The PDK used here is IHP SG13G2 with a modified .lib file: the timing, capacitance and power values were changed, while the .lef, .gds and wire RC files are unchanged. All results below are for the modified .lib, and differ from what the original PDK gives.

`src/rtl/multiplier_pkg.sv`:
```
// Shared definitions for the multiplier datapath and its BCD display consumer:
// converter state encoding, default sizes and the double-dabble correction constants.
package multiplier_pkg;

  typedef enum logic [1:0] {
    IDLE  = 2'd0,
    SHIFT = 2'd1,
    DONE  = 2'd2
  } state_e;

  localparam int DEF_WIDTH  = 8;
  localparam int DEF_DIGITS = 3;

  // A digit at or above the threshold would reach 10 or more after the next
  // doubling, so it is pre-corrected by the adjust value before the shift.
  localparam logic [3:0] BCD_THRESH = 4'd5;
  localparam logic [3:0] BCD_ADJUST = 4'd3;

endpackage

```
`src/rtl/bcd_digit_adjust.sv`:
```
// Combinational double-dabble correction cell for a single BCD digit.
module bcd_digit_adjust
  import multiplier_pkg::*;
(
  input  logic [3:0] din,
  output logic [3:0] dout
);

  // Add 3 to digits of 5 or more; the 4-bit sum cannot carry for legal digits.
  always_comb begin
    dout = din;
    if (din >= BCD_THRESH) begin
      dout = din + BCD_ADJUST;
    end else begin
      dout = din;
    end
  end

endmodule

```
`src/rtl/product_bcd_converter.sv`:
```
// Converts each newly completed multiplier product to decimal digits with a
// bit-serial double-dabble. The displayed digits only change when a conversion
// finishes, so the seven-segment driver never sees intermediate values.
module product_bcd_converter
  import multiplier_pkg::*;
#(
  parameter int WIDTH  = DEF_WIDTH,
  parameter int DIGITS = DEF_DIGITS
) (
  input  logic                  clk,
  input  logic                  rst,
  input  logic [WIDTH-1:0]      product,
  input  logic                  productDone,
  output logic [4*DIGITS-1:0]   bcdDigits,
  output logic                  bcdDone,
  output logic                  busy
);

  localparam int BCD_W   = 4 * DIGITS;
  localparam int CNT_W   = $clog2(WIDTH + 1);
  localparam int SHIFT_W = BCD_W + WIDTH;

  state_e             state_r, state_s;
  logic [WIDTH-1:0]   bin_r, bin_s;
  logic [BCD_W-1:0]   bcd_r, bcd_s;
  logic [BCD_W-1:0]   adj_s;
  logic [SHIFT_W-1:0] shifted_s;
  logic [CNT_W-1:0]   cnt_r, cnt_s;
  logic [BCD_W-1:0]   digits_s;
  logic               done_s;
  logic               busy_s;
  logic               done_q_r;
  logic               trig_s;

  // Only a fresh rising edge of the multiplier's done level starts a conversion.
  assign trig_s = productDone & ~done_q_r;

  // Correct every digit of the working register before each shift.
  for (genvar g = 0; g < DIGITS; g++) begin : g_adj
    bcd_digit_adjust u_adj (
      .din  (bcd_r[4*g +: 4]),
      .dout (adj_s[4*g +: 4])
    );
  end

  // Shifting the corrected digits and the remaining binary bits as one word
  // moves the next binary MSB into the ones digit.
  assign shifted_s = {adj_s, bin_r} << 1'b1;

  // Next-state and next-output logic; triggers outside IDLE are dropped.
  always_comb begin
    state_s  = state_r;
    bin_s    = bin_r;
    bcd_s    = bcd_r;
    cnt_s    = cnt_r;
    digits_s = bcdDigits;
    done_s   = 1'b0;
    busy_s   = busy;
    case (state_r)
      IDLE: begin
        if (trig_s) begin
          bin_s   = product;
          bcd_s   = '0;
          cnt_s   = CNT_W'(WIDTH);
          busy_s  = 1'b1;
          state_s = SHIFT;
        end else begin
          state_s = IDLE;
        end
      end
      SHIFT: begin
        bcd_s = shifted_s[SHIFT_W-1:WIDTH];
        bin_s = shifted_s[WIDTH-1:0];
        cnt_s = cnt_r - CNT_W'(1);
        if (cnt_r == CNT_W'(1)) begin
          state_s = DONE;
        end else begin
          state_s = SHIFT;
        end
      end
      DONE: begin
        digits_s = bcd_r;
        done_s   = 1'b1;
        busy_s   = 1'b0;
        state_s  = IDLE;
      end
      default: begin
        busy_s  = 1'b0;
        state_s = IDLE;
      end
    endcase
  end

  // State, working registers and registered outputs; reset abandons any conversion.
  always_ff @(posedge clk) begin
    if (rst) begin
      state_r   <= IDLE;
      bin_r     <= '0;
      bcd_r     <= '0;
      cnt_r     <= '0;
      bcdDigits <= '0;
      bcdDone   <= 1'b0;
      busy      <= 1'b0;
      done_q_r  <= 1'b0;
    end else begin
      state_r   <= state_s;
      bin_r     <= bin_s;
      bcd_r     <= bcd_s;
      cnt_r     <= cnt_s;
      bcdDigits <= digits_s;
      bcdDone   <= done_s;
      busy      <= busy_s;
      done_q_r  <= productDone;
    end
  end

endmodule

```
`config.mk`:
```
export PLATFORM = ihp-sg13g2
export DESIGN_NAME = product_bcd_converter
export DESIGN_NICKNAME = d
export VERILOG_FILES = /design/src/rtl/multiplier_pkg.sv /design/src/rtl/bcd_digit_adjust.sv /design/src/rtl/product_bcd_converter.sv
export SDC_FILE = /design/constraint.sdc
export NUM_CORES = 1
export LEC_CHECK = 0
export CORE_UTILIZATION = 59
export DETAILED_ROUTE_END_ITERATION = 12
export DONT_BUFFER_PORTS = 1
export GPL_ROUTABILITY_DRIVEN = 0
export LIB_FILES = /design/modified/sg13g2_stdcell_typ_1p20V_25C.lib
export PLACE_DENSITY = 0.85
export SLEW_MARGIN = 20
export SYNTH_ARGS = -nofsm -noshare
export SYNTH_HDL_FRONTEND = slang
export SYNTH_SLANG_ARGS = --single-unit
export TNS_END_PERCENT = 50
```
`constraint.sdc`:
```
create_clock -name clk -period 3.65 [get_ports clk]
set_input_delay 0 -clock clk [delete_from_list [all_inputs] [get_ports clk]]
set_output_delay 0 -clock clk [all_outputs]
set_load 0.02 [all_outputs]
```
`ihp-sg13g2_excerpts/config.mk`:
```
# From ihp-sg13g2/config.mk (excerpt)
# The design's config.mk overrides what is set with ?=.
export DONT_USE_CELLS += \
sg13g2_lgcp_1 \
sg13g2_sighold \
sg13g2_slgcp_1 \
sg13g2_dfrbp_2
export CORE_MARGIN ?= 17.5
export PLACE_DENSITY ?= 0.65
export MIN_ROUTING_LAYER    ?= Metal2
export MAX_ROUTING_LAYER    ?= Metal5
```
`ihp-sg13g2_excerpts/tech.lef`:
```
# From ihp-sg13g2/lef/sg13g2_tech.lef (excerpt)
LAYER Metal1
  TYPE ROUTING ;
  DIRECTION HORIZONTAL ;
  PITCH 0.42 ;
  WIDTH 0.16 ;
END Metal1
LAYER Metal2
  TYPE ROUTING ;
  DIRECTION VERTICAL ;
  PITCH 0.48 ;
  WIDTH 0.20 ;
END Metal2
LAYER Metal3
  TYPE ROUTING ;
  DIRECTION HORIZONTAL ;
  PITCH 0.42 ;
  WIDTH 0.20 ;
END Metal3
LAYER Metal4
  TYPE ROUTING ;
  DIRECTION VERTICAL ;
  PITCH 0.48 ;
  WIDTH 0.20 ;
END Metal4
LAYER Metal5
  TYPE ROUTING ;
  DIRECTION HORIZONTAL ;
  PITCH 0.42 ;
  WIDTH 0.20 ;
END Metal5
# From ihp-sg13g2/lef/sg13g2_stdcell.lef (excerpt)
SITE CoreSite
  CLASS CORE ;
  SIZE 0.48 BY 3.78 ;
END CoreSite
```
`ihp-sg13g2_excerpts/setRC.tcl`:
```
# From ihp-sg13g2/setRC.tcl (excerpt)
# kohm/um and pF/um, for estimates until the routed wires are extracted.
set_layer_rc -layer Metal2 -resistance 2.53519E-03 -capacitance 1.69121E-04
set_layer_rc -layer Metal3 -resistance 1.54329E-03 -capacitance 1.82832E-04
set_layer_rc -layer Metal4 -resistance 6.31424E-04 -capacitance 1.66454E-04
set_layer_rc -layer Metal5 -resistance 6.84051E-04 -capacitance 8.57431E-05
set_wire_rc -signal -resistance 2.07259E-03 -capacitance 1.73072E-04
set_wire_rc -clock -resistance 2.48603E-03 -capacitance 1.44812E-04
```
`ihp-sg13g2_excerpts/modified/cells.lib`:
```
/* modified .lib (not the original values) */
/* Excerpt of the modified library that the flow read. It holds, for a selection of cell families,
   the type with the most instances after synthesis of the first run. Some cells of the worst setup
   path after synthesis of the first run are included. Some of that path's arcs have their delay
   table, with only the index points near the path's slews and loads. Further tables are examples,
   with their first few index points only. Everything else is left out. */
/* /design/modified/sg13g2_stdcell_typ_1p20V_25C.lib (modified) */
library (sg13g2_stdcell_typ_1p20V_25C) {
  delay_model : table_lookup;
  capacitive_load_unit (1,pf);
  leakage_power_unit : "1pW";
  time_unit : "1ns";
  voltage_unit : "1V";
  input_threshold_pct_fall : 50;
  input_threshold_pct_rise : 50;
  nom_voltage : 1.2;
  output_threshold_pct_fall : 50;
  output_threshold_pct_rise : 50;
  slew_lower_threshold_pct_fall : 20;
  slew_lower_threshold_pct_rise : 20;
  slew_upper_threshold_pct_fall : 80;
  slew_upper_threshold_pct_rise : 80;
  power_lut_template (POWER_7x7ds1) {
    variable_1 : input_transition_time;
    variable_2 : total_output_net_capacitance;
  }
  lu_table_template (TIMING_DELAY_7x7ds1) {
    variable_1 : input_net_transition;
    variable_2 : total_output_net_capacitance;
  }
  power_lut_template (passive_POWER_7x1ds1) {
    variable_1 : input_transition_time;
  }
  cell (sg13g2_a21oi_1) {
    area : 9.072;
    cell_leakage_power : 231.244;
    pin (Y) {
      direction : "output";
      function : "!((A1*A2)+B1)";
      max_capacitance : 0.3;
      timing () {
        related_pin : "A1";
        timing_sense : negative_unate;
        timing_type : combinational;
        cell_rise (TIMING_DELAY_7x7ds1) {
          index_1 ("0.0186, 0.0966");
          index_2 ("0.001, 0.0234, 0.039");
          values ( \
            "0.0750563, 0.285925, 0.429978", \
            "0.116236, 0.337859, 0.48259" \
          );
        }
      }
    }
    pin (A1) {
      direction : "input";
      capacitance : 0.0020796;
      rise_capacitance : 0.00206028;
      fall_capacitance : 0.00209892;
    }
    pin (A2) {
      direction : "input";
      capacitance : 0.00210415;
      rise_capacitance : 0.00213612;
      fall_capacitance : 0.00207218;
    }
    pin (B1) {
      direction : "input";
      capacitance : 0.00198602;
      rise_capacitance : 0.00203467;
      fall_capacitance : 0.00193738;
    }
  }
  cell (sg13g2_and3_1) {
    area : 12.7008;
    cell_leakage_power : 324.123;
    pin (X) {
      direction : "output";
      function : "(A*B*C)";
      max_capacitance : 0.3;
      timing () {
        related_pin : "A";
        timing_sense : positive_unate;
        timing_type : combinational;
        cell_rise (TIMING_DELAY_7x7ds1) {
          index_1 ("0.0186, 0.0966, 0.174");
          index_2 ("0.001, 0.0234");
          values ( \
            "0.0979914, 0.180404", \
            "0.132653, 0.215622", \
            "0.157885, 0.242527" \
          );
        }
      }
    }
    pin (A) {
      direction : "input";
      capacitance : 0.00205393;
      rise_capacitance : 0.00204817;
      fall_capacitance : 0.00205969;
    }
    pin (B) {
      direction : "input";
      capacitance : 0.00203667;
      rise_capacitance : 0.00207079;
      fall_capacitance : 0.00200255;
    }
    pin (C) {
      direction : "input";
      capacitance : 0.00204321;
      rise_capacitance : 0.00208705;
      fall_capacitance : 0.00199936;
    }
  }
  cell (sg13g2_buf_16) {
    area : 45.36;
    pin (X) {
      direction : "output";
      function : "A";
      max_capacitance : 4.8;
      timing () {
        related_pin : "A";
        timing_sense : positive_unate;
        timing_type : combinational;
        cell_rise (TIMING_DELAY_7x7ds1) {
          index_1 ("0.0966, 0.174, 0.3294");
          index_2 ("0.001, 0.3744");
          values ( \
            "0.140415, 0.253164", \
            "0.177039, 0.292812", \
            "0.230298, 0.352457" \
          );
        }
      }
    }
    pin (A) {
      direction : "input";
      capacitance : 0.0177319;
      rise_capacitance : 0.0180292;
      fall_capacitance : 0.0174346;
    }
  }
  cell (sg13g2_buf_2) {
    area : 9.072;
    cell_leakage_power : 317.704;
    pin (X) {
      direction : "output";
      function : "A";
      max_capacitance : 0.6;
    }
    pin (A) {
      direction : "input";
      capacitance : 0.00272403;
      rise_capacitance : 0.00276952;
      fall_capacitance : 0.00267854;
    }
  }
  cell (sg13g2_buf_8) {
    area : 23.5872;
    pin (X) {
      direction : "output";
      function : "A";
      max_capacitance : 2.4;
      timing () {
        related_pin : "A";
        timing_sense : positive_unate;
        timing_type : combinational;
        cell_fall (TIMING_DELAY_7x7ds1) {
          index_1 ("0.0966, 0.174");
          index_2 ("0.001, 0.1872");
          values ( \
            "0.150297, 0.250426", \
            "0.187406, 0.290781" \
          );
        }
      }
    }
    pin (A) {
      direction : "input";
      capacitance : 0.00890841;
      rise_capacitance : 0.0090572;
      fall_capacitance : 0.00875963;
    }
  }
  cell (sg13g2_dfrbpq_1) {
    area : 48.9888;
    cell_leakage_power : 576.883;
    pin (Q) {
      direction : "output";
      function : "IQ";
      max_capacitance : 0.3;
      timing () {
        related_pin : "CLK";
        timing_sense : non_unate;
        timing_type : rising_edge;
        cell_rise (TIMING_DELAY_7x7ds1) {
          index_1 ("0.0186, 0.0966");
          index_2 ("0.001, 0.0234");
          values ( \
            "0.309498, 0.438681", \
            "0.383888, 0.51421" \
          );
        }
      }
    }
    pin (CLK) {
      direction : "input";
      capacitance : 0.0025758;
      rise_capacitance : 0.0027615;
      fall_capacitance : 0.00235916;
      internal_power () {
        rise_power (passive_POWER_7x1ds1) {
          index_1 ("0.0186, 0.0966");
          values ( \
            "0.00927931, 0.00895482" \
          );
        }
      }
    }
    pin (D) {
      direction : "input";
      capacitance : 0.00132025;
      rise_capacitance : 0.00131086;
      fall_capacitance : 0.00132964;
    }
    pin (RESET_B) {
      direction : "input";
      capacitance : 0.00473059;
      rise_capacitance : 0.00473983;
      fall_capacitance : 0.00472289;
    }
    ff (IQ,IQN) {
      clear : "RESET_B'";
      clocked_on : "CLK";
      next_state : "D";
    }
  }
  cell (sg13g2_inv_1) {
    area : 5.4432;
    cell_leakage_power : 93.2447;
    pin (Y) {
      direction : "output";
      function : "!(A)";
      max_capacitance : 0.3;
      timing () {
        related_pin : "A";
        timing_sense : negative_unate;
        timing_type : combinational;
        cell_rise (TIMING_DELAY_7x7ds1) {
          index_1 ("0.0186, 0.0966");
          index_2 ("0.001, 0.0234");
          values ( \
            "0.0273511, 0.112913", \
            "0.0529784, 0.169414" \
          );
        }
      }
    }
    pin (A) {
      direction : "input";
      capacitance : 0.00226529;
      rise_capacitance : 0.00230617;
      fall_capacitance : 0.00222441;
    }
  }
  cell (sg13g2_mux2_2) {
    area : 19.9584;
    cell_leakage_power : 513.425;
    pin (X) {
      direction : "output";
      function : "(!S*A0)+(S*A1)";
      max_capacitance : 0.6;
      timing () {
        related_pin : "A0";
        timing_sense : positive_unate;
        timing_type : combinational;
        cell_rise (TIMING_DELAY_7x7ds1) {
          index_1 ("0.0186, 0.0966, 0.174");
          index_2 ("0.001, 0.0468");
          values ( \
            "0.120615, 0.224801", \
            "0.171103, 0.275889", \
            "0.207782, 0.314767" \
          );
        }
      }
    }
    pin (A0) {
      direction : "input";
      capacitance : 0.00263348;
      rise_capacitance : 0.00267097;
      fall_capacitance : 0.00259597;
    }
    pin (A1) {
      direction : "input";
      capacitance : 0.00273151;
      rise_capacitance : 0.00276914;
      fall_capacitance : 0.00269388;
    }
    pin (S) {
      direction : "input";
      capacitance : 0.00479007;
      rise_capacitance : 0.00483417;
      fall_capacitance : 0.00474596;
    }
  }
  cell (sg13g2_nand2_1) {
    area : 7.2576;
    cell_leakage_power : 140.555;
    pin (Y) {
      direction : "output";
      function : "!(A*B)";
      max_capacitance : 0.3;
      internal_power () {
        related_pin : "B";
        rise_power (POWER_7x7ds1) {
          index_1 ("0.0186, 0.0966, 0.174");
          index_2 ("0.001, 0.0234, 0.039");
          values ( \
            "0.00147698, 0.00158869, 0.00157", \
            "0.00136147, 0.00148561, 0.00148955", \
            "0.00144956, 0.00143892, 0.00146702" \
          );
        }
      }
    }
    pin (A) {
      direction : "input";
      capacitance : 0.00196243;
      rise_capacitance : 0.0019908;
      fall_capacitance : 0.00193407;
    }
    pin (B) {
      direction : "input";
      capacitance : 0.00202512;
      rise_capacitance : 0.0021053;
      fall_capacitance : 0.00194494;
    }
  }
  cell (sg13g2_nand2b_2) {
    area : 14.5152;
    pin (Y) {
      direction : "output";
      function : "!(!A_N*B)";
      max_capacitance : 0.6;
      timing () {
        related_pin : "B";
        timing_sense : negative_unate;
        timing_type : combinational;
        cell_fall (TIMING_DELAY_7x7ds1) {
          index_1 ("0.0186, 0.0966");
          index_2 ("0.001, 0.0468");
          values ( \
            "0.0500436, 0.234955", \
            "0.0883581, 0.310084" \
          );
        }
      }
    }
    pin (A_N) {
      direction : "input";
      capacitance : 0.00149578;
      rise_capacitance : 0.00151782;
      fall_capacitance : 0.00147375;
    }
    pin (B) {
      direction : "input";
      capacitance : 0.00381865;
      rise_capacitance : 0.0038817;
      fall_capacitance : 0.0037556;
    }
  }
  cell (sg13g2_nor2_1) {
    area : 7.2576;
    cell_leakage_power : 112.776;
    pin (Y) {
      direction : "output";
      function : "!(A+B)";
      max_capacitance : 0.3;
      internal_power () {
        related_pin : "B";
        rise_power (POWER_7x7ds1) {
          index_1 ("0.0186, 0.0966, 0.174");
          index_2 ("0.001, 0.0234, 0.039");
          values ( \
            "0.00152439, 0.00180951, 0.00181122", \
            "0.00146746, 0.00163666, 0.0016609", \
            "0.00157262, 0.00162156, 0.00163455" \
          );
        }
      }
    }
    pin (A) {
      direction : "input";
      capacitance : 0.00203726;
      rise_capacitance : 0.00201816;
      fall_capacitance : 0.00205635;
    }
    pin (B) {
      direction : "input";
      capacitance : 0.00195577;
      rise_capacitance : 0.00200516;
      fall_capacitance : 0.00190638;
    }
  }
  cell (sg13g2_nor2_2) {
    area : 10.8864;
    pin (Y) {
      direction : "output";
      function : "!(A+B)";
      max_capacitance : 0.3;
      timing () {
        related_pin : "B";
        timing_sense : negative_unate;
        timing_type : combinational;
        cell_fall (TIMING_DELAY_7x7ds1) {
          index_1 ("0.174, 0.3294");
          index_2 ("0.001, 0.0234");
          values ( \
            "0.0937629, 0.217828", \
            "0.116916, 0.290183" \
          );
        }
      }
    }
    pin (A) {
      direction : "input";
      capacitance : 0.00388822;
      rise_capacitance : 0.00385759;
      fall_capacitance : 0.00391886;
    }
    pin (B) {
      direction : "input";
      capacitance : 0.00375489;
      rise_capacitance : 0.00385325;
      fall_capacitance : 0.00365653;
    }
  }
  cell (sg13g2_nor3_2) {
    area : 16.3296;
    pin (Y) {
      direction : "output";
      function : "!(A+B+C)";
      max_capacitance : 0.6;
      timing () {
        related_pin : "C";
        timing_sense : negative_unate;
        timing_type : combinational;
        cell_rise (TIMING_DELAY_7x7ds1) {
          index_1 ("0.0186, 0.0966, 0.174");
          index_2 ("0.001, 0.0468, 0.078");
          values ( \
            "0.0893549, 0.489305, 0.754165", \
            "0.134188, 0.545879, 0.812123", \
            "0.161717, 0.604955, 0.871088" \
          );
        }
      }
    }
    pin (A) {
      direction : "input";
      capacitance : 0.00385899;
      rise_capacitance : 0.00381492;
      fall_capacitance : 0.00390306;
    }
    pin (B) {
      direction : "input";
      capacitance : 0.00385371;
      rise_capacitance : 0.0038526;
      fall_capacitance : 0.0038548;
    }
    pin (C) {
      direction : "input";
      capacitance : 0.00373314;
      rise_capacitance : 0.00384791;
      fall_capacitance : 0.00361836;
    }
  }
  cell (sg13g2_o21ai_1) {
    area : 9.072;
    cell_leakage_power : 268.477;
    pin (Y) {
      direction : "output";
      function : "!((A1+A2)*B1)";
      max_capacitance : 0.3;
      timing () {
        related_pin : "A1";
        timing_sense : negative_unate;
        timing_type : combinational;
        cell_rise (TIMING_DELAY_7x7ds1) {
          index_1 ("0.0186, 0.0966");
          index_2 ("0.001, 0.0234");
          values ( \
            "0.104273, 0.348858", \
            "0.148743, 0.39941" \
          );
        }
      }
    }
    pin (A1) {
      direction : "input";
      capacitance : 0.00229265;
      rise_capacitance : 0.00235564;
      fall_capacitance : 0.00222967;
    }
    pin (A2) {
      direction : "input";
      capacitance : 0.00227161;
      rise_capacitance : 0.00239873;
      fall_capacitance : 0.00214449;
    }
    pin (B1) {
      direction : "input";
      capacitance : 0.00218255;
      rise_capacitance : 0.00224374;
      fall_capacitance : 0.00212136;
    }
  }
  cell (sg13g2_or2_1) {
    area : 9.072;
    cell_leakage_power : 180.385;
    pin (X) {
      direction : "output";
      function : "(A+B)";
      max_capacitance : 0.3;
      timing () {
        related_pin : "A";
        timing_sense : positive_unate;
        timing_type : combinational;
        cell_rise (TIMING_DELAY_7x7ds1) {
          index_1 ("0.0186, 0.0966");
          index_2 ("0.001, 0.0234");
          values ( \
            "0.0963871, 0.209203", \
            "0.159937, 0.273648" \
          );
        }
      }
    }
    pin (A) {
      direction : "input";
      capacitance : 0.00167875;
      rise_capacitance : 0.00167232;
      fall_capacitance : 0.00168517;
    }
    pin (B) {
      direction : "input";
      capacitance : 0.00156204;
      rise_capacitance : 0.00159729;
      fall_capacitance : 0.00152678;
    }
  }
  cell (sg13g2_tiehi) {
    area : 7.2576;
    cell_leakage_power : 79.5506;
    pin (L_HI) {
      direction : "output";
      function : "1";
    }
  }
  cell (sg13g2_xor2_1) {
    area : 14.5152;
    cell_leakage_power : 319.733;
    pin (X) {
      direction : "output";
      function : "(A^B)";
      max_capacitance : 0.3;
      timing () {
        related_pin : "A";
        timing_sense : non_unate;
        timing_type : combinational;
        cell_rise (TIMING_DELAY_7x7ds1) {
          index_1 ("0.0186, 0.0966, 0.174");
          index_2 ("0.001, 0.0234");
          values ( \
            "0.0710587, 0.230707", \
            "0.105681, 0.270758", \
            "0.126868, 0.304472" \
          );
        }
      }
    }
    pin (A) {
      direction : "input";
      capacitance : 0.00465367;
      rise_capacitance : 0.00470906;
      fall_capacitance : 0.00459827;
    }
    pin (B) {
      direction : "input";
      capacitance : 0.00415984;
      rise_capacitance : 0.00422558;
      fall_capacitance : 0.0040941;
    }
  }
}
```
The following results are with the modified .lib, not the original.
; Word level (Yosys, flattened, before mapping)
; Index checks and enable logic that the tools add are counted.
; W data, S select, Z words.
[word_totals]
regBits = 41
inputBits = 11
out_inout_bits = 14
elab_cells = 41
[classes]
addsub = 4
n_lt_le_gt_ge = 3
n_eq_ne = 4
n_mux = 15
bitwise = 3
reduce_logical = 4
[ops]
columns = operator, n
row1 = $pmux W12 S2, 1
row2 = $pmux W8 S2, 1
row3 = $ge A4 B3 Y1 const B, 3
row4 = $mux W12, 1
row5 = $mux W4, 3
row6 = $add A4 B2 Y4 const B, 2
row7 = $mux W8, 1
row8 = $pmux W4 S2, 1
row9 = $eq A4 B1 Y1 const B, 1
row10 = $pmux W2 S2, 1
row11 = $reduce_and A2 Y1, 2
row12 = $sub A4 B1 Y4 const B, 1
row13 = $add A3 B2 Y3 const B, 1
row14 = $mux W1, 3
row15 = $mux W3, 1
row16 = $eq A2 B1 Y1 const B, 1
row17 = $eq A2 B2 Y1 const B, 1
row18 = $logic_not A2 Y1, 1
row19 = $mux W2, 1
row20 = $ne A2 B2 Y1 const B, 1
row21 = $not A1 Y1, 2
row22 = $pmux W1 S2, 1
row23 = $reduce_bool A2 Y1, 1
row24 = $and A1 B1 Y1, 1

; Longest topological paths before layout
; Gate-level depths: netlist of the first run.
[logic_depth]
word_depth = 4
mapped_depth = 6
depth_no_buf = 4

; By module
; From an unflattened synthesis of the first run, not the netlist that was laid out.
[hier_totals]
hier_cells = 225
hier_area_um2 = 3736.8
[by_module_without_submodules]
columns = module, instances, cells_per_inst, area_each_um2
row1 = product_bcd_converter, 1, 186, 3306.9
row2 = bcd_digit_adjust, 3, 13, 143.3

; Worst setup path after synthesis of the first run
; Ideal clock, no wire load.
[synth_path]
path_type = register to register
startpoint = register state_r[0]
endpoint = register cnt_r[2]
arrival_ns = 1.291
required_time_ns = 3.365
setup_slack_ns = 2.074
path_stages_with_launch = 7
path_buffers = 2
period_less_slack_ns = 1.576
path_cell_list = dfrbpq_1 -> buf_16 -> nand2b_2 -> buf_8 -> nor3_2 -> nor2_2 -> nor3_2
[synth_between]
elab_chain_cells = 3
elab_cells_between_ends = 6
[synth_rtl]
columns = element, line
row1 = from (decl), product_bcd_converter.sv:23  ; state_e state_r, state_s;
row2 = from (signal assigned), product_bcd_converter.sv:106  ; state_r <= state_s;
row3 = $eq A2 B1 Y1 / $logic_not A2 Y1 (equally long branches), product_bcd_converter.sv:59  ; case (state_r)
row4 = $reduce_bool A2 Y1 (no source line) / $ne A2 B2 Y1 (equally long branches), n/a
row5 = $reduce_and A2 Y1 (no source line), n/a
row6 = to (signal assigned), product_bcd_converter.sv:109  ; cnt_r <= cnt_s;
row7 = to (decl), product_bcd_converter.sv:28  ; logic [CNT_W-1:0] cnt_r, cnt_s;
; Several ways; a longest one is shown, not always the timed one.
; A chain may end at the register's enable or synchronous reset.

; Worst setup path after layout of the first run
[layout_path]
startpoint = register state_r[0]
endpoint = register bcd_r[2]
[layout_between]
elab_chain_cells = 3
elab_cells_between_ends = 6
[layout_rtl]
columns = element, line
row1 = $eq A2 B1 Y1 / $logic_not A2 Y1 (equally long branches), product_bcd_converter.sv:59
row2 = $reduce_bool A2 Y1 (no source line) / $ne A2 B2 Y1 (equally long branches), n/a
row3 = $reduce_and A2 Y1 (no source line), n/a
row4 = to (signal assigned), product_bcd_converter.sv:108  ; bcd_r <= bcd_s;
row5 = to (decl), product_bcd_converter.sv:25  ; logic [BCD_W-1:0] bcd_r, bcd_s;
; Several ways; a longest one is shown, not always the timed one.

; Use of the excerpt's cells after synthesis of the first run
[synth_cells_by_type]
columns = lib_cell, n, area_um2
row1 = dfrbpq_1, 41, 2008.5
row2 = nand2_1, 37, 268.5
row3 = nor2_1, 28, 203.2
row4 = o21ai_1, 22, 199.6
row5 = a21oi_1, 21, 190.5
row6 = mux2_2, 6, 119.8
row7 = inv_1, 5, 27.2
row8 = buf_2, 3, 27.2
row9 = or2_1, 3, 27.2
row10 = nor3_2, 2, 32.7
row11 = xor2_1, 2, 29.0
row12 = buf_16, 1, 45.4
row13 = buf_8, 1, 23.6
row14 = nand2b_2, 1, 14.5
row15 = and3_1, 1, 12.7
row16 = nor2_2, 1, 10.9
row17 = tiehi, 1, 7.3
row18 = types not in the excerpt (14), 40, 444.3
row19 = all cells, 216, 3692.1

; Slew, load and delay along the worst setup path after synthesis of the first run
; Ideal clock, no wire load.
[synth_launch]
path_type = register to register
launch_clk_at_ns = 0.0000
[synth_arcs]
columns = lib_cell, arc, edges, input_slew_ns, load_cap_pF, arc_delay_ns, t_out_ns
row1 = dfrbpq_1, CLK->Q, rise->rise, 0.0000, 0.0197, 0.3994, 0.3994
row2 = buf_16, A->X, rise->rise, 0.1761, 0.0235, 0.1847, 0.5841
row3 = nand2b_2, B->Y, rise->fall, 0.0414, 0.0150, 0.1211, 0.7052
row4 = buf_8, A->X, fall->fall, 0.1107, 0.0409, 0.1787, 0.8839
row5 = nor3_2, C->Y, fall->rise, 0.0506, 0.0082, 0.1713, 1.0552
row6 = nor2_2, B->Y, rise->fall, 0.1806, 0.0036, 0.1095, 1.1647
row7 = nor3_2, C->Y, fall->rise, 0.0779, 0.0013, 0.1262, 1.2909
[synth_capture]
arrival_ns = 1.2909
required_time_ns = 3.3651
setup_slack_ns = 2.0742

The following results are with the modified .lib, not the original.
==> metrics.yaml, run 1 <==
clocking:
  cts_tree: "built"
  cts_made_buffers: 9
  cts_resized: 0
  clock-sinks: 41
  clk_pin_slew_ps: 70
  cts_setup_buffers: 0
  cts_max_level: 3
  clock_path_buffers: 2
  clkLatencyLatePin_ps: 370
  cts_root_buf: "buf_4"
worst_setup_path:
  cp-start-kind: "flip-flop"
  cpLargestDelayFamily: "buffers and inverters"
  crit_slowest_cell: "dfrbpq_1"
  critPathMaxFanout: 8
  cp_cell_sequence: "buf_1 -> or2_1 -> o21ai_1 -> buf_1 -> nand2_1 -> o21ai_1"
  cp.arrival_ps: 2230
  slowest_delay_ps: 410
  cp-end-kind: "flip-flop"
  required_ps: 3720
  path_class: "reg -> reg"
  critPathBufInv: 2
floorplanning:
  core_mm2: 0.00595
  nWellTaps: 0
  dieHeight_um: 114
  start_util_pct: 62.0
  die_area_mm2: 0.0130
  ios: 25
  num_rows: 20
  die_w_um: 114
grt:
  grt_pass1_vias: 1554
  grt_max_degree: 33
  grt_use_total_pct: 6.35
  grt_overflow: 0
  grt_pass1_wl_um: 9010
  antenna_found_initial: 0
timing:
  fmax_mhz: 464
  skew_ps: 11.0
  tns_ps: 0
  worst_slew_pin_slew_ps: 429
  timing.hold.ws_ps: 45.6
  rsz0062_at_grt: "false"
  hold_viol_final: 0
  setup_viol: 0
  max-slew-margin-rel_pct: 82.9
  drv_fanout: 0
  timing.final.crit_share_pct: 59.1
  drv_slew: 0
  period_needed_ps: 2160
power_and_ir_drop:
  leakagePower_nw: 182
  power.density_mw_per_mm2: 192
  ir_worst_vdd_uv: 1460
placement:
  place_hpwl_um: 3970
  port-buffer-count: 0
  post_dp_cell_area_mm2: 0.00389
min_path:
  min_path_type: "in -> reg"
final_layout:
  layout.nets: 284
  seq_area_mm2: 0.00201
  layout-drive-gt1-share_pct: 11.9
  fillers: 286
  area_growth_pct: 13.0
  final_area_mm2: 0.00417
  diodes: 0
  multi_input_area_mm2: 0.00150
yosys:
  synth_commonest_cells: "dfrbpq_1 (41), nand2_1 (37), nor2_1 (28), o21ai_1 (22), a21oi_1 (21)"
  synth-main-ff-cell: "dfrbpq_1"
  yosysMostFrequentCell: "dfrbpq_1"
  mappedNetlistArea_mm2: 0.00369
  syn_inst: 216
  yosys_warnings: 1
  ys_ff_latch: 41
  synth.distinct_cells: 31
  seq_area_frac_synth_pct: 54.4
  syn_area_per_cell_um2: 17.1
  yosysTopAreaCellShare_pct: 54.4
  synth_area_leader_cell: "dfrbpq_1"
  synthTopCellsByArea: "dfrbpq_1 (54%), nand2_1 (7.3%), nor2_1 (5.5%), o21ai_1 (5.4%), a21oi_1 (5.2%)"
detailed_routing:
  vias: 1550
  drt_iter0_drc: 62
  viasPerCell: 5.58
  wl_per_cell_um: 20.8
  drtAntennaViolNets: 0
  wl_um: 5770
  dr.pass1.iters: 4
  post-route-drc-count: 0
flow_run:
  max_cap_viol_count: 0
outcome:
  outcome: "finished clean"
-- cells by family (layout without fill, tap and decap cells) --
| kind of cell | Yosys count | count (layout) | share of synthesized area [%] |
|---|---|---|---|
| other | 1 | 41 | 0.197 |
| buffers and inverters | 15 | 37 | 4.72 |
| DFF | 41 | 41 | 54.4 |
| AOI/OAI and AO/OA | 52 | 52 | 13.5 |
| and+or+nand+nor | 99 | 99 | 23.1 |
| xor gates and xnor gates | 2 | 2 | 0.786 |
| muxes | 6 | 6 | 3.24 |
-- power by group --
part | total [mW] | switching (mW) | internal, mW
combinational | 0.0460 | 0.0268 | 0.0191
sequential | 0.528 | 0.00705 | 0.521
clock | 0.226 | 0.105 | 0.121
total | 0.800 | 0.138 | 0.661
-- metrics by stage --
step	setup WS [ps]	cells	utilization (%)	power, mW
finish	1490	278	70.1	0.800
global route	1310	278	70.1	0.829
CTS	1460	273	69.5	0.803
detailed placement	1570	254	65.4	0.577
global placement	1630	254	65.4	0.576
floorplan	2070	256	-	0.575
-- flip-flops by register name (all words and copies together) (netlist names) --
| name | flops |
|---|---|
| bcdDigits | 12 |
| bcd_r | 12 |
| bin_r | 8 |
| cnt_r | 4 |
| state_r | 2 |
| bcdDone | 1 |
| busy | 1 |
| done_q_r | 1 |
-- tightest hold or removal path, stage by stage --
cell    delay [ps]
mux2_2         150
nor2_1         100
nor3_1          90
-- cell type report --
| class | instances | area share [%] |
|---|---|---|
| tie cells | 41 | 7.13 |
| repair buffers | 16 | 3.43 |
| multi-input cells | 159 | 36.0 |
| inverters | 5 | 0.652 |
| flip-flops and latches | 41 | 48.1 |
| clock buffers | 16 | 4.65 |
-- layout by cell type (no fill, tap or decap) --
cell type      instances
a21oi_1               21
a21o_1                 2
a21oi_2                1
a221oi_1               1
nor2b_2                1
nor2_1                28
or2_2                  2
dfrbpq_1              41
buf_2                  7
nand3b_1               1
nor3_1                 9
nor3_2                 2
inv_1                  5
a22oi_1                5
nor2_2                 1
or2_1                  3
tiehi                 41
xor2_1                 2
nand2b_1               3
mux2_2                 6
buf_1                 13
nand2b_2               1
nand2_1               37
dlygate4sd3_1          3
nor2b_1                6
buf_4                  9
nor4_2                 3
and2_1                 1
and3_1                 1
o21ai_1               22
-- final timing paths --
kind	start	endpoint	slack (ps)	cells after the start
max	state_r[0]$_SDFF_PP0_	bcd_r[2]$_SDFFE_PP0P_	1490	6
min	product[4]	bin_r[4]$_SDFFE_PP0P_	50	3
max reg2reg	state_r[0]$_SDFF_PP0_	bcd_r[2]$_SDFFE_PP0P_	1490	6
min reg2reg	bin_r[7]$_SDFFE_PP0P_	bin_r[7]$_SDFFE_PP0P_	620	2
-- routing by layer --
layer | wire length [um] | GRT usage, %
Metal2 | 3180 | 16.7
Metal3 | 2440 | 9.55
Metal4 | 149 | 0
Metal5 | 0 | 0
-- repair_timing --
action | CTS | global route
hold buffers | 3 | 0
endpoints found under the setup margin | 0 | 0
hold endpoints to repair | 35 | 0
(Power assumes the default switching activity.)
==> run 2, diff against run 1 <==
==> constraint.sdc (replaced) <==
create_clock -name clk -period 2.2 [get_ports clk]
set_input_delay 0 -clock clk [delete_from_list [all_inputs] [get_ports clk]]
set_output_delay 0 -clock clk [all_outputs]
set_load 0.02 [all_outputs]
The following results are with the modified .lib, not the original.
==> run 2 against run 1 <==
  * Sequential cell count unchanged
  * Die area unchanged
  * Worst hold slack worse by 13 ps
  * Sequential share of layout area down 0.17 points
  * Register-to-register slack worse by 1200 ps
  * Combinational power up 69%
  * Clock power up 65%
  * Critical path type unchanged
  * Largest power group unchanged
==> metrics.yaml, run 2 (synthesized netlist as in run 1, its figures left out) <==
outcome:
  outcome: "finished clean"
detailed_routing:
  drtAntennaViolNets: 0  # unchanged
  vias: 1554  # +0.26%
  wl_metal2_um: 3350  # +5.2%
  viasPerCell: 5.55  # -0.46%
  metal3_length_um: 2340  # -4.1%
  post-route-drc-count: 0  # unchanged
  wl_metal4_um: 230  # +54%
  dr.pass1.iters: 6  # +2
  wl_um: 5920  # +2.5%
  drt_iter0_drc: 70  # +13%
  wl_per_cell_um: 21.1  # +1.8%
timing:
  period_needed_ps: 1950  # -204 ps
  worst_slew_pin_slew_ps: 384  # -44.6 ps
  drv_slew: 0  # unchanged
  drv_fanout: 0  # unchanged
  setup_viol: 0  # unchanged
  rsz0062_at_grt: "false"
  timing.final.crit_share_pct: 88.8  # +30 points
  skew_ps: 8.82  # -2.17 ps
  hold_viol_final: 0  # unchanged
  tns_ps: 0  # unchanged
  max-slew-margin-rel_pct: 84.7  # +1.8 points
  fmax_mhz: 512  # +10%
  timing.hold.ws_ps: 33.1  # -12.6 ps
flow_run:
  max_cap_viol_count: 0  # unchanged
grt:
  grt_pass1_vias: 1582  # +1.8%
  grt_max_degree: 32  # -3.0%
  antenna_found_initial: 0  # unchanged
  grt_overflow: 0  # unchanged
  grt_pass1_wl_um: 9550  # +6.0%
  grt_use_total_pct: 6.78  # +0.43 points
min_path:
  min_path_type: "in -> reg"
  hold_depth: 2  # -1
clocking:
  cts_max_level: 3  # unchanged
  clk_pin_slew_ps: 70  # about the same
  cts_setup_buffers: 0  # unchanged
  cts_root_buf: "buf_4"
  cts_tree: "built"
  clock-sinks: 41  # unchanged
  clock_path_buffers: 2  # unchanged
  cts_made_buffers: 9  # unchanged
  clkLatencyLatePin_ps: 370  # about the same
floorplanning:
  nWellTaps: 0  # unchanged
  num_rows: 20  # unchanged
  ios: 25  # unchanged
  die_area_mm2: 0.0130  # unchanged
  start_util_pct: 62.0  # unchanged
  core_mm2: 0.00595  # unchanged
  dieHeight_um: 114  # unchanged
  die_w_um: 114  # unchanged
placement:
  place_hpwl_um: 4200  # +5.7%
  port-buffer-count: 0  # unchanged
  post_dp_cell_area_mm2: 0.00391  # +0.37%
worst_setup_path:
  cp-start-kind: "flip-flop"
  critPathMaxFanout: 8  # unchanged
  path_class: "reg -> reg"
  cp_cell_sequence: "buf_1 -> inv_1 -> nor2_1 -> buf_1 -> nand2_1 -> a21oi_1"
  cp.arrival_ps: 2040  # -190 ps
  required_ps: 2280  # -1440 ps
  slowest_delay_ps: 390  # -20 ps
  crit_slowest_cell: "dfrbpq_1"
  crit_path_frequent_cell: "buf_1"
  reg2reg_depth: 6  # unchanged
  cp-end-kind: "flip-flop"
final_layout:
  final_util_pct: 70.4  # +0.24 points
  diodes: 0  # unchanged
  top_regs: "bcdDigits: 12 flops, bcd_r: 12 flops, bin_r: 8 flops"
  layout.nets: 286  # +0.70%
  layout-drive-gt1-share_pct: 11.8  # -0.085 points
  final_area_mm2: 0.00419  # +0.35%
  mostFrequentLayoutCells: "dfrbpq_1 (41), tiehi (41), nand2_1 (37)"
  area_growth_pct: 13.4
power_and_ir_drop:
  ir_worst_vdd_uv: 1920  # +32%
  power.density_mw_per_mm2: 317  # +65%
  finalPower_mw: 1.33  # +66%
  leakagePower_nw: 184  # +1.1%
[run 2: layer usage]
metal   global-route usage (%)  part of all wire [%]
Metal2                    18.3                    57
Metal3                    9.84                    40
Metal5                       0                     0
Metal4                       0                   3.9
[run 2: area by class of cell]
| type | instances | area (um2) |
|---|---|---|
| clock buffers | 16 | 194 |
| fillers | 272 | 1760 |
| inverters | 5 | 27.2 |
| multi-input cells | 159 | 1500 |
| flip-flops and latches | 41 | 2010 |
| tie cells | 41 | 298 |
| repair buffers | 18 | 158 |
[run 2: what timing repair did]
action                                 in CTS  in global routing
resized for setup                           0                  0
hold buffers                                3                  0
endpoints found under the hold margin      32                  0
[run 2: critical path, delay by kind of cell (launching register included)]
kind	cells	cell delay, ps
buf+inv	3	640
simple gates	2	490
flops	1	390
compound gates	1	160
[run 2: worst paths after layout]
path | startpoint | endpoint | slack (ps)
setup / recovery | state_r[1]$_SDFF_PP0_ | bcdDigits[1]$_SDFFE_PP0P_ | 250
hold / removal | rst | bcd_r[9]$_SDFFE_PP0P_ | 30
hold reg to reg | bin_r[7]$_SDFFE_PP0P_ | bin_r[7]$_SDFFE_PP0P_ | 630
setup reg to reg | state_r[1]$_SDFF_PP0_ | bcdDigits[1]$_SDFFE_PP0P_ | 250
[run 2: where the power goes]
| part | internal [mW] | switching, mW |
|---|---|---|
| Sequential | 0.865 | 0.0125 |
| Clock | 0.201 | 0.171 |
| Combinational | 0.0325 | 0.0452 |
| Total | 1.10 | 0.229 |
[run 2: through the flow]
| stage | std cells | setup WS (ps) |
|---|---|---|
| 5_1_grt | 280 | 60.9 |
| 3_3_place_gp | 256 | 362 |
| 2_1_floorplan | 256 | 624 |
| 4_1_cts | 275 | 185 |
| 6_report | 280 | 247 |
| 3_5_place_dp | 256 | 295 |
